[src/rtl/pwm_bank.sv]
// pwm_bank: multi-channel PWM generator driven by byte writes from the SPI
// register peripheral. Each channel has a shadow duty that is committed to
// its active duty only at a period boundary, so outputs never glitch
// mid-period. A programmable prescaler stretches every period step.
//
// Optional feature macro: PWM_BANK_CENTER_ALIGN_EN
//   defined   -> control bit 0 selects centre-aligned (triangle) compare
//   undefined -> edge-aligned only, control writes are ignored
//
// Write port: wr_en is a single-cycle strobe with no back-pressure; every
// cycle with wr_en high is exactly one accepted write of wr_data to wr_addr.

module pwm_bank #(
  parameter int NUM_CH = 16,
  parameter int CNT_W  = 8,
  parameter int PRE_W  = 12
) (
  input  logic              clk,
  input  logic              rst,
  input  logic              wr_en,
  input  logic [6:0]        wr_addr,
  input  logic [7:0]        wr_data,
  output logic [NUM_CH-1:0] out,
  output logic              period_start
);

  // Last value of the period counter (M-1 with M = 2^CNT_W - 1)
  localparam logic [CNT_W-1:0] CNT_LAST = CNT_W'((1 << CNT_W) - 2);

  logic [NUM_CH-1:0] out_en;
  logic [NUM_CH-1:0] pwm_en;
  logic [NUM_CH-1:0] out_en_nxt;
  logic [NUM_CH-1:0] pwm_en_nxt;
  logic [NUM_CH-1:0] out_nxt;
  logic [PRE_W-1:0]  prescale;
  logic [PRE_W-1:0]  prescale_nxt;
  logic [PRE_W-1:0]  pcnt;
  logic [CNT_W-1:0]  cnt;
  logic [CNT_W-1:0]  cmp;
  logic [CNT_W-1:0]  shadow [NUM_CH];
  logic [CNT_W-1:0]  active [NUM_CH];
  logic              tick;
  logic              wrap;

  // A tick ends each prescaler interval; >= makes a shrinking prescale tick at once
  assign tick = (pcnt >= prescale);
  // The boundary tick is the one that takes cnt from its last value back to 0
  assign wrap = tick && (cnt == CNT_LAST);

  // Decode byte writes to enable and prescale registers; bits past NUM_CH do not exist
  always_comb begin
    out_en_nxt   = out_en;
    pwm_en_nxt   = pwm_en;
    prescale_nxt = prescale;
    if (wr_en) begin
      for (int ch = 0; ch < NUM_CH; ch++) begin
        if (wr_addr == 7'(ch / 8))
          out_en_nxt[ch] = wr_data[3'(ch)];
        if (wr_addr == 7'(16 + ch / 8))
          pwm_en_nxt[ch] = wr_data[3'(ch)];
      end
      for (int b = 0; b < PRE_W; b++) begin
        if (b < 8) begin
          if (wr_addr == 7'h20)
            prescale_nxt[b] = wr_data[3'(b)];
        end else if (wr_addr == 7'h21) begin
          prescale_nxt[b] = wr_data[3'(b)];
        end
      end
    end
  end

`ifdef PWM_BANK_CENTER_ALIGN_EN
  localparam int               TRI_W    = CNT_W - 1;
  localparam logic [CNT_W-1:0] CNT_HALF = CNT_W'(1 << (CNT_W - 1));

  logic             ctrl_center;
  logic             mode_center;
  logic [TRI_W-1:0] tri_val;

  // Triangle rises over the first half and folds back over the second; the
  // compare is mirrored and doubled so it is smallest at mid-period and the
  // full duty range still maps onto 0..M-1
  always_comb begin
    tri_val = (cnt < CNT_HALF) ? cnt[TRI_W-1:0] : TRI_W'(CNT_LAST - cnt);
    cmp     = mode_center ? (CNT_LAST - {tri_val, 1'b0}) : cnt;
  end

  // Mode register is written any time; the mode in use only changes at a boundary
  always_ff @(posedge clk) begin
    if (rst) begin
      ctrl_center <= 1'b0;
      mode_center <= 1'b0;
    end else begin
      if (wr_en && (wr_addr == 7'h30))
        ctrl_center <= wr_data[0];
      if (wrap)
        mode_center <= ctrl_center;
    end
  end
`else
  // Edge-aligned compare only
  assign cmp = cnt;
`endif

  // Per-channel next output: disabled low, static high, or PWM compare
  always_comb begin
    for (int ch = 0; ch < NUM_CH; ch++) begin
      if (!out_en[ch])
        out_nxt[ch] = 1'b0;
      else if (!pwm_en[ch])
        out_nxt[ch] = 1'b1;
      else
        out_nxt[ch] = (cmp < active[ch]);
    end
  end

  // Prescaler and period counter
  always_ff @(posedge clk) begin
    if (rst) begin
      pcnt <= '0;
      cnt  <= '0;
    end else begin
      if (tick) begin
        pcnt <= '0;
        cnt  <= (cnt == CNT_LAST) ? '0 : cnt + 1'b1;
      end else begin
        pcnt <= pcnt + 1'b1;
      end
    end
  end

  // Enable and prescale registers take writes immediately
  always_ff @(posedge clk) begin
    if (rst) begin
      out_en   <= '0;
      pwm_en   <= '0;
      prescale <= '0;
    end else begin
      out_en   <= out_en_nxt;
      pwm_en   <= pwm_en_nxt;
      prescale <= prescale_nxt;
    end
  end

  // Shadow duties take writes; active duties copy the old shadow at a boundary,
  // so a write landing on the boundary cycle waits one more period
  always_ff @(posedge clk) begin
    for (int ch = 0; ch < NUM_CH; ch++) begin
      if (rst) begin
        shadow[ch] <= '0;
        active[ch] <= '0;
      end else begin
        if (wrap)
          active[ch] <= shadow[ch];
        if (wr_en && (wr_addr == 7'(64 + ch)))
          shadow[ch] <= wr_data[CNT_W-1:0];
      end
    end
  end

  // Registered outputs; period_start marks the commit
  always_ff @(posedge clk) begin
    if (rst) begin
      out          <= '0;
      period_start <= 1'b0;
    end else begin
      out          <= out_nxt;
      period_start <= wrap;
    end
  end

endmodule
[config.mk]
export PLATFORM = ihp-sg13g2
export DESIGN_NAME = pwm_bank
export DESIGN_NICKNAME = d
export VERILOG_FILES = /design/src/rtl/pwm_bank.sv
export SDC_FILE = /design/constraint.sdc
export NUM_CORES = 1
export LEC_CHECK = 0
export ABC_CLOCK_PERIOD_IN_PS = 4750
export BUFFER_PORTS_ARGS = -buffer_cell sg13g2_buf_2
export CAP_MARGIN = 0
export CORE_ASPECT_RATIO = 1.75
export CORE_MARGIN = 24
export CORE_UTILIZATION = 38
export CTS_CLUSTER_SIZE = 7
export DETAILED_ROUTE_END_ITERATION = 7
export REMOVE_ABC_BUFFERS = 1
export SYNTH_ARGS = -nofsm -noshare
export SYNTH_HDL_FRONTEND = slang
export SYNTH_SLANG_ARGS = --single-unit
[constraint.sdc]
create_clock -name clk -period 4.75 [get_ports clk]
set_clock_uncertainty 0.15 [all_clocks]
set_input_delay 0.2375 -clock clk [delete_from_list [all_inputs] [get_ports clk]]
set_output_delay 0.2375 -clock clk [all_outputs]
set_load 0.02 [all_outputs]
==> run metrics, run 1 <==
RSZ-0062 raised after global routing=no; via/cell ratio=5.58; total power=0.00366 W; f_max=464 MHz; routing usage on Metal2=0.178; first-pass GRT wire length=46.4 mm; Hold Crit Class=in -> reg; synthesized area=roughly 17,000 µm²; NumNets Final=approximately 1,200; relative slew slack=0.855; routed wl Metal3=10.4 mm; post-synth cell types=35; Synth Warn #=1; Clk pwr share=0.412; largest family of logic cells by synthesized area=simple AND/OR/NAND/NOR gates; syn_area_per_cell=17.3 µm²; combinational power share=0.022; failing checks=max-fanout violations; post-synthesis instance total=956; CTS tree=done; slowest stage delay, CP=0.27 ns; crit-path most repeated cell=buf_1; worst path bufs/invs=3; die width=206 µm; max-slew violation count=0; Seq/Total Area, Yosys=0.536; crit path max fanout=8; fraction of layout cells with a size suffix above 1=0.0696; Most Used Layer, Global Route=Metal2; Final TNS setup=0 ns; clock transition at the registers of the reported paths=0.03 ns; Top FF cell, synth=dfrbpq_1; DRT Metal2 WL=19.1 mm; Cell Chain, Critical Path=and3_1, nand4_1, or3_1, nor2_2, nand2_2, buf_1, buf_1, buf_1, mux2_1, and2_1; max-fanout violation count=1; final-layout fill cell count=2,538; CP max-delay cell=dfrbpq_1; Hold Fails Final Rpt=0; core box area=42,800 µm²; Crit path required time=4.86 ns; Metal4 wire len=~940 µm; Flop pwr share=0.566; num ports=35; DR vias=6,897; Clock Latency Late Sink=0.38 ns; complex-gate fraction of the synthesized area=0.0944; delay-heaviest family, CP=simple AND/OR/NAND/NOR gates; crit path kind=reg -> reg; Iteration-0 DRC Markers=411; register bit total from synthesis=181; final core utilization=0.458; Root Buffer Master=buf_8; P per Cell Area=around 190 nW/µm²; Period minus WS final=2.16 ns; worst-margin pin slew=0.364 ns; Num Clock Sinks=181; Metal4 GRT Util=0.000324; # port buffers=26; Tapcells=0; final WL=30.4 mm; post-route ant nets=0; Residual DRC=0; leakage=roughly 1500 nW; synth-to-layout area growth=18.5%; Worst VDD drop=about 0.0093 V; initial core utilization=0.386; cts repair resizes=0; Site Rows=72; CP Launch Type=register; post-synthesis mux area share=0.0877; pin count of the biggest net entering global routing=17; Avg WL per Cell=24.6 µm; CP Capture Type=register; Clock Tree Buf Depth=3; H-tree depth=5; ant diodes=0; Multi-input gate area=6660 µm²; Num CTS Buffers=49; Pre-antenna DRT Iters=4; initial antenna violation count=0; status=finished with violations; number of max-cap violations=0; GR Overflow Total=0; Cell Int Power=~0.0031 W; CP Data Arrival Time=2.27 ns; Period Utilization, post-route=0.454; Final Setup Violations=0; post-synthesis xor/xnor area fraction=0.00877; Metal3 global-route usage=0.0774; global placement routability congestion=0.470; Sw Pwr=around 0.00056 W; placed inst area=17,800 µm²; Die Area=~67,000 µm²; total track usage=0.0615; switching share of power=0.153; die height=~320 µm; register area=about 9000 µm²; Post-DP HPWL=23.0 mm; vias in the first global route=6,693; Simple-Gate Fraction of Synth Area=0.211; final instance area=19,600 µm²
==> logic make-up after synthesis <==
logic type / after synthesis
xor+xnor: 10
compound gates: 158
buf+inv: 113
other cells: 2
simple gates: 412
flops: 181
mux: 80
==> final timing paths <==
check	from	to	slack [ns]	cells after the start
max	cmp[5]	active[2][24]	2.59	10
min	wr_en	pwm_en[1]	0.08	5
max reg2reg	cmp[5]	active[2][24]	2.59	10
min reg2reg	out_en[3]	out[3]	0.12	2
==> worst register-to-register path: stages (launching register included) <==
cell and delay [ns]:
dfrbpq_1 0.27, and3_1 0.17, nand4_1 0.18, or3_1 0.24, nor2_2 0.08, nand2_2 0.09, buf_1 0.20, buf_1 0.21
buf_1 0.19, mux2_1 0.17, and2_1 0.09
==> sequential cells by signal, indices dropped and copies added (netlist names) <==
register / flops
pcnt: 12
out: 8
prescale: 8
active: 64
pwm_en: 8
cmp: 8
period_start: 1
shadow: 64
out_en: 8
==> cell usage after synthesis (2+ instances only) <==
cell type  number  area, µm²
dfrbpq_1      181       8870
nand2_1       169       1230
o21ai_1       100        907
and2_1         85        771
mux2_1         80       1450
buf_1          60        435
nand2b_1       39        354
inv_1          35        191
nor2_1         34        247
a21oi_1        28        254
nor2b_1        25        227
a221oi_1       20        290
nand3_1        13        118
nand3b_1       11        140
a22oi_1         9       97.6
buf_2           9       81.6
nor3_1          8       72.6
nor2_2          7       76.2
xnor2_1         6       87.1
buf_16          5        227
nand4_1         5       54.4
nor4_1          4       43.5
xor2_1          4       58.1
and3_1          3       38.1
and4_1          3       43.5
buf_4           2       29.0
buf_8           2       47.2
nor3_2          2       32.7
==> per-layer routing <==
metal,part of all wire,vias up
Metal1,-,3690
Metal5,0,-
Metal3,0.34,144
Metal4,0.031,0
Metal2,0.63,3063
==> what timing repair did <==
action	CTS	global route
hold buffers	12	0
hold endpoints to repair	44	0
setup buffers	0	0
setup endpoints to repair	0	0
==> power by group through the flow <==
stage,clock network (W),logic (W),registers [W]
floorplan,0,0.0000347,0.00209
global placement,0,0.0000706,0.00209
detailed placement,0,0.0000709,0.00209
CTS,0.00152,0.0000769,0.00207
global route,0.00159,0.0000892,0.00207
finish,0.00151,0.0000788,0.00207
==> layout make-up <==
type / instances / share of cell area
Clock inverter: 11 / 0.00305
Tie cell: 189 / 0.0700
Clock buffer: 49 / 0.0767
Timing Repair Buffer: 110 / 0.0487
Multi-Input combinational cell: 660 / 0.340
Sequential cell: 181 / 0.452
Inverter: 35 / 0.00972
==> placed cells by master, fill, tap and decap left out, types with 2 or more instances in the layout <==
master         netlist  final
nand2b_1            39     39
xnor2_1              6      6
nand3_1             13     13
mux2_1              80     80
buf_16               5     16
nor4_1               4      4
a22oi_1              9      9
nor2_2               7      7
dlygate4sd3_1        0     12
and2_1              85     85
a221oi_1            20     20
and3_1               3      3
o21ai_1            100    100
tielo                1      8
a21oi_1             28     28
inv_1               35     46
nor3_2               2      2
buf_8                2     33
nand2_1            169    169
dfrbpq_1           181    181
nand4_1              5      5
nor3_1               8      8
buf_1               60     72
nand3b_1            11     11
xor2_1               4      4
tiehi                1    181
and4_1               3      3
buf_2                9     26
nor2b_1             25     25
nor2_1              34     34
==> per-stage QoR <==
stage / hold WS (ns) / setup slack, ns / instances
2_1_floorplan: 0.0971 / 2.21 / 1065
3_3_place_gp: 0.117 / 2.61 / 1163
3_5_place_dp: 0.120 / 2.59 / 1163
4_1_cts: 0.0345 / 2.56 / 1235
5_1_grt: 0.0473 / 2.44 / 1235
6_report: 0.0823 / 2.59 / 1235
No activity file was read; power rests on OpenSTA's default activity.
==> inputs of run 2 (changes only) <==
Settings changed: ABC_CLOCK_PERIOD_IN_PS 4750 to 2100.
Clock period 4.75 ns to 2.1 ns, I/O delays scaled along.
==> run 2 against run 1 <==
Against the previous run:
- the flow still finishes with violations (max-fanout violations)
- wire length grew 1.9%
- critical path depth shrank 2
- clock-buffer cell count is the same
- register-to-register slack lost 2.4 ns
- die area is the same
- cell area grew 1.1%
- sequential power grew 130%
- first-iteration DRC count is the same
- critical path type is now in -> reg
==> run metrics, run 2 (synthesis results as in run 1) <==
die width=206 µm (unchanged); total track usage=0.0629 (was 0.0615); switching share of power=0.151 (was 0.153); # port buffers=26 (unchanged); RSZ-0062 raised after global routing=no (unchanged); biggest regs=active (64), shadow (64), pcnt (12) (unchanged); CP Data Arrival Time=2.05 ns (was 2.27 ns); Clock Latency Late Sink=0.37 ns (was 0.38 ns); crit path max fanout=7 (was 8); combinational power share=0.022 (about the same); Num CTS Buffers=49 (unchanged); Clock Tree Buf Depth=3 (unchanged); Period minus WS final=1.94 ns; final WL=31.0 mm (was 30.4 mm); Tapcells=0 (unchanged); failing checks=max-fanout violations (unchanged); Die Area=66,700 µm² (unchanged); CTS tree=done (unchanged); H-tree depth=5 (unchanged); fraction of layout cells with a size suffix above 1=0.0734 (was 0.0696); Sw Pwr=0.00124 W (was 0.000560 W); relative slew slack=0.847 (was 0.855); crit path kind=in -> reg (was reg -> reg); status=finished with violations (unchanged); ant diodes=0 (unchanged); Period Utilization, post-route=0.923; GR Overflow Total=0 (unchanged); clock transition at the registers of the reported paths=0.03 ns (about the same); max-slew violation count=0 (unchanged); Avg WL per Cell=24.7 µm (was 24.6 µm); via/cell ratio=5.46 (was 5.58); die height=324 µm (unchanged); placed inst area=17,900 µm² (was 17,800 µm²); max-fanout violation count=1 (unchanged); Worst VDD drop=0.00580 V (was 0.00932 V); CP Launch Type=input port (was register); first-pass GRT wire length=47.6 mm (was 46.4 mm); Final Setup Violations=0 (unchanged); number of max-cap violations=0 (unchanged); Pre-antenna DRT Iters=4 (unchanged); Num Clock Sinks=181 (unchanged); initial antenna violation count=0 (unchanged); DR vias=6,845 (was 6,897); CP Capture Type=register (unchanged); Post-DP HPWL=23.5 mm (was 23.0 mm); Metal4 wire len=1.04 mm (was 941 µm); final core utilization=0.463 (was 0.458); pin count of the biggest net entering global routing=17 (unchanged); vias in the first global route=6,788 (was 6,693); f_max=516 MHz; global placement routability congestion=0.471 (was 0.470); synth-to-layout area growth=19.8% (was 18.5%); DRT Metal2 WL=19.3 mm (was 19.1 mm); P per Cell Area=416 nW/µm² (was 186 nW/µm²); most frequent cells in the layout=dfrbpq_1, tiehi, nand2_1, o21ai_1, and2_1 (unchanged); Hold Crit Class=in -> reg (unchanged); Root Buffer Master=buf_8 (unchanged); initial core utilization=0.386 (unchanged); final instance area=19,800 µm² (was 19,600 µm²); crit-path most repeated cell=dlygate4sd3_1 (was buf_1); slowest stage delay, CP=0.39 ns (was 0.27 ns); CP max-delay cell=dlygate4sd3_1 (was dfrbpq_1); Crit path required time=2.21 ns (was 4.86 ns); Clk pwr share=0.409 (was 0.412); setup ws final=0.161 ns (was 2.59 ns); Cell Chain, Critical Path=dlygate4sd3_1, buf_2, nand3b_1, nor4_2, nand2_1, dlygate4sd3_1, a21oi_1, dlygate4sd3_1 (was and3_1, nand4_1, or3_1, nor2_2, nand2_2, buf_1, buf_1, buf_1, mux2_1, and2_1); Flop pwr share=0.568 (was 0.566); core box area=42,800 µm² (unchanged); NumNets Final=1,262 (was 1,244); routed wl Metal3=10.6 mm (was 10.4 mm); Final TNS setup=0 ns (unchanged); Residual DRC=0 (unchanged); worst-margin pin slew=0.383 ns (was 0.364 ns); hold_ws=0.0370 ns (was 0.0823 ns); Cell Int Power=0.00700 W (was 0.00309 W); leakage=1540 nW (was 1550 nW); Site Rows=72 (unchanged); DP Worst Slack=0.238 ns (was 2.59 ns); delay-heaviest family, CP=buffers and inverters (was simple AND/OR/NAND/NOR gates); worst path bufs/invs=4 (was 3); Hold Fails Final Rpt=0 (unchanged); Iteration-0 DRC Markers=411 (unchanged); post-route ant nets=0 (unchanged); num ports=35 (unchanged)
[run 2: metrics by stage]
stage	power, W	std cells
3_5_place_dp	0.00489	1174
3_3_place_gp	0.00489	1174
2_1_floorplan	0.00481	1065
4_1_cts	0.00828	1253
6_report	0.00824	1253
5_1_grt	0.00846	1253
[run 2: what timing repair did]
action | 4_1_cts | 5_1_grt
setup buffers | 0 | 0
resized for setup | 0 | 0
hold buffers | 19 | 0
endpoints found under the hold margin | 63 | 0
[run 2: layout make-up]
class | count | area, µm²
Fill cell | 2523 | 23000
Inverter | 35 | 191
Clock buffer | 49 | 1500
Sequential cell | 181 | 8870
Tie cell | 189 | 1370
Timing Repair Buffer | 128 | 1170
Multi-Input combinational cell | 660 | 6660
Clock inverter | 11 | 59.9
[run 2: tightest hold or removal path: stages]
cell,delay [ns]
buf_2,0.06
nand3b_1,0.12
nor2_2,0.13
nand2_1,0.06
o21ai_1,0.04
[run 2: final timing paths]
| kind | startpoint | to | slack (ns) | cells after the start |
|---|---|---|---|---|
| max | wr_addr[4] | pwm_en[0] | 0.16 | 8 |
| min | wr_addr[3] | shadow[1][15] | 0.04 | 5 |
| max reg2reg | pcnt[2] | active[2][9] | 0.21 | 9 |
| min reg2reg | out_en[3] | out[3] | 0.12 | 2 |
[run 2: power groups by stage]
stage               combinational, W  clock [W]  sequential [W]
finish                      0.000183    0.00338         0.00469
global placement            0.000163          0         0.00473
global route                0.000209    0.00356         0.00468
floorplan                  0.0000784          0         0.00473
detailed placement          0.000164          0         0.00473
CTS                         0.000180    0.00342         0.00469
[run 2: per-layer routing]
metal | vias up | GRT usage | part of all wire
Metal1 | 3715 | - | -
Metal2 | 2977 | 0.183 | 0.62
Metal4 | 2 | 0.000907 | 0.034
Metal3 | 151 | 0.0784 | 0.34
Metal5 | - | 0 | 0.00078
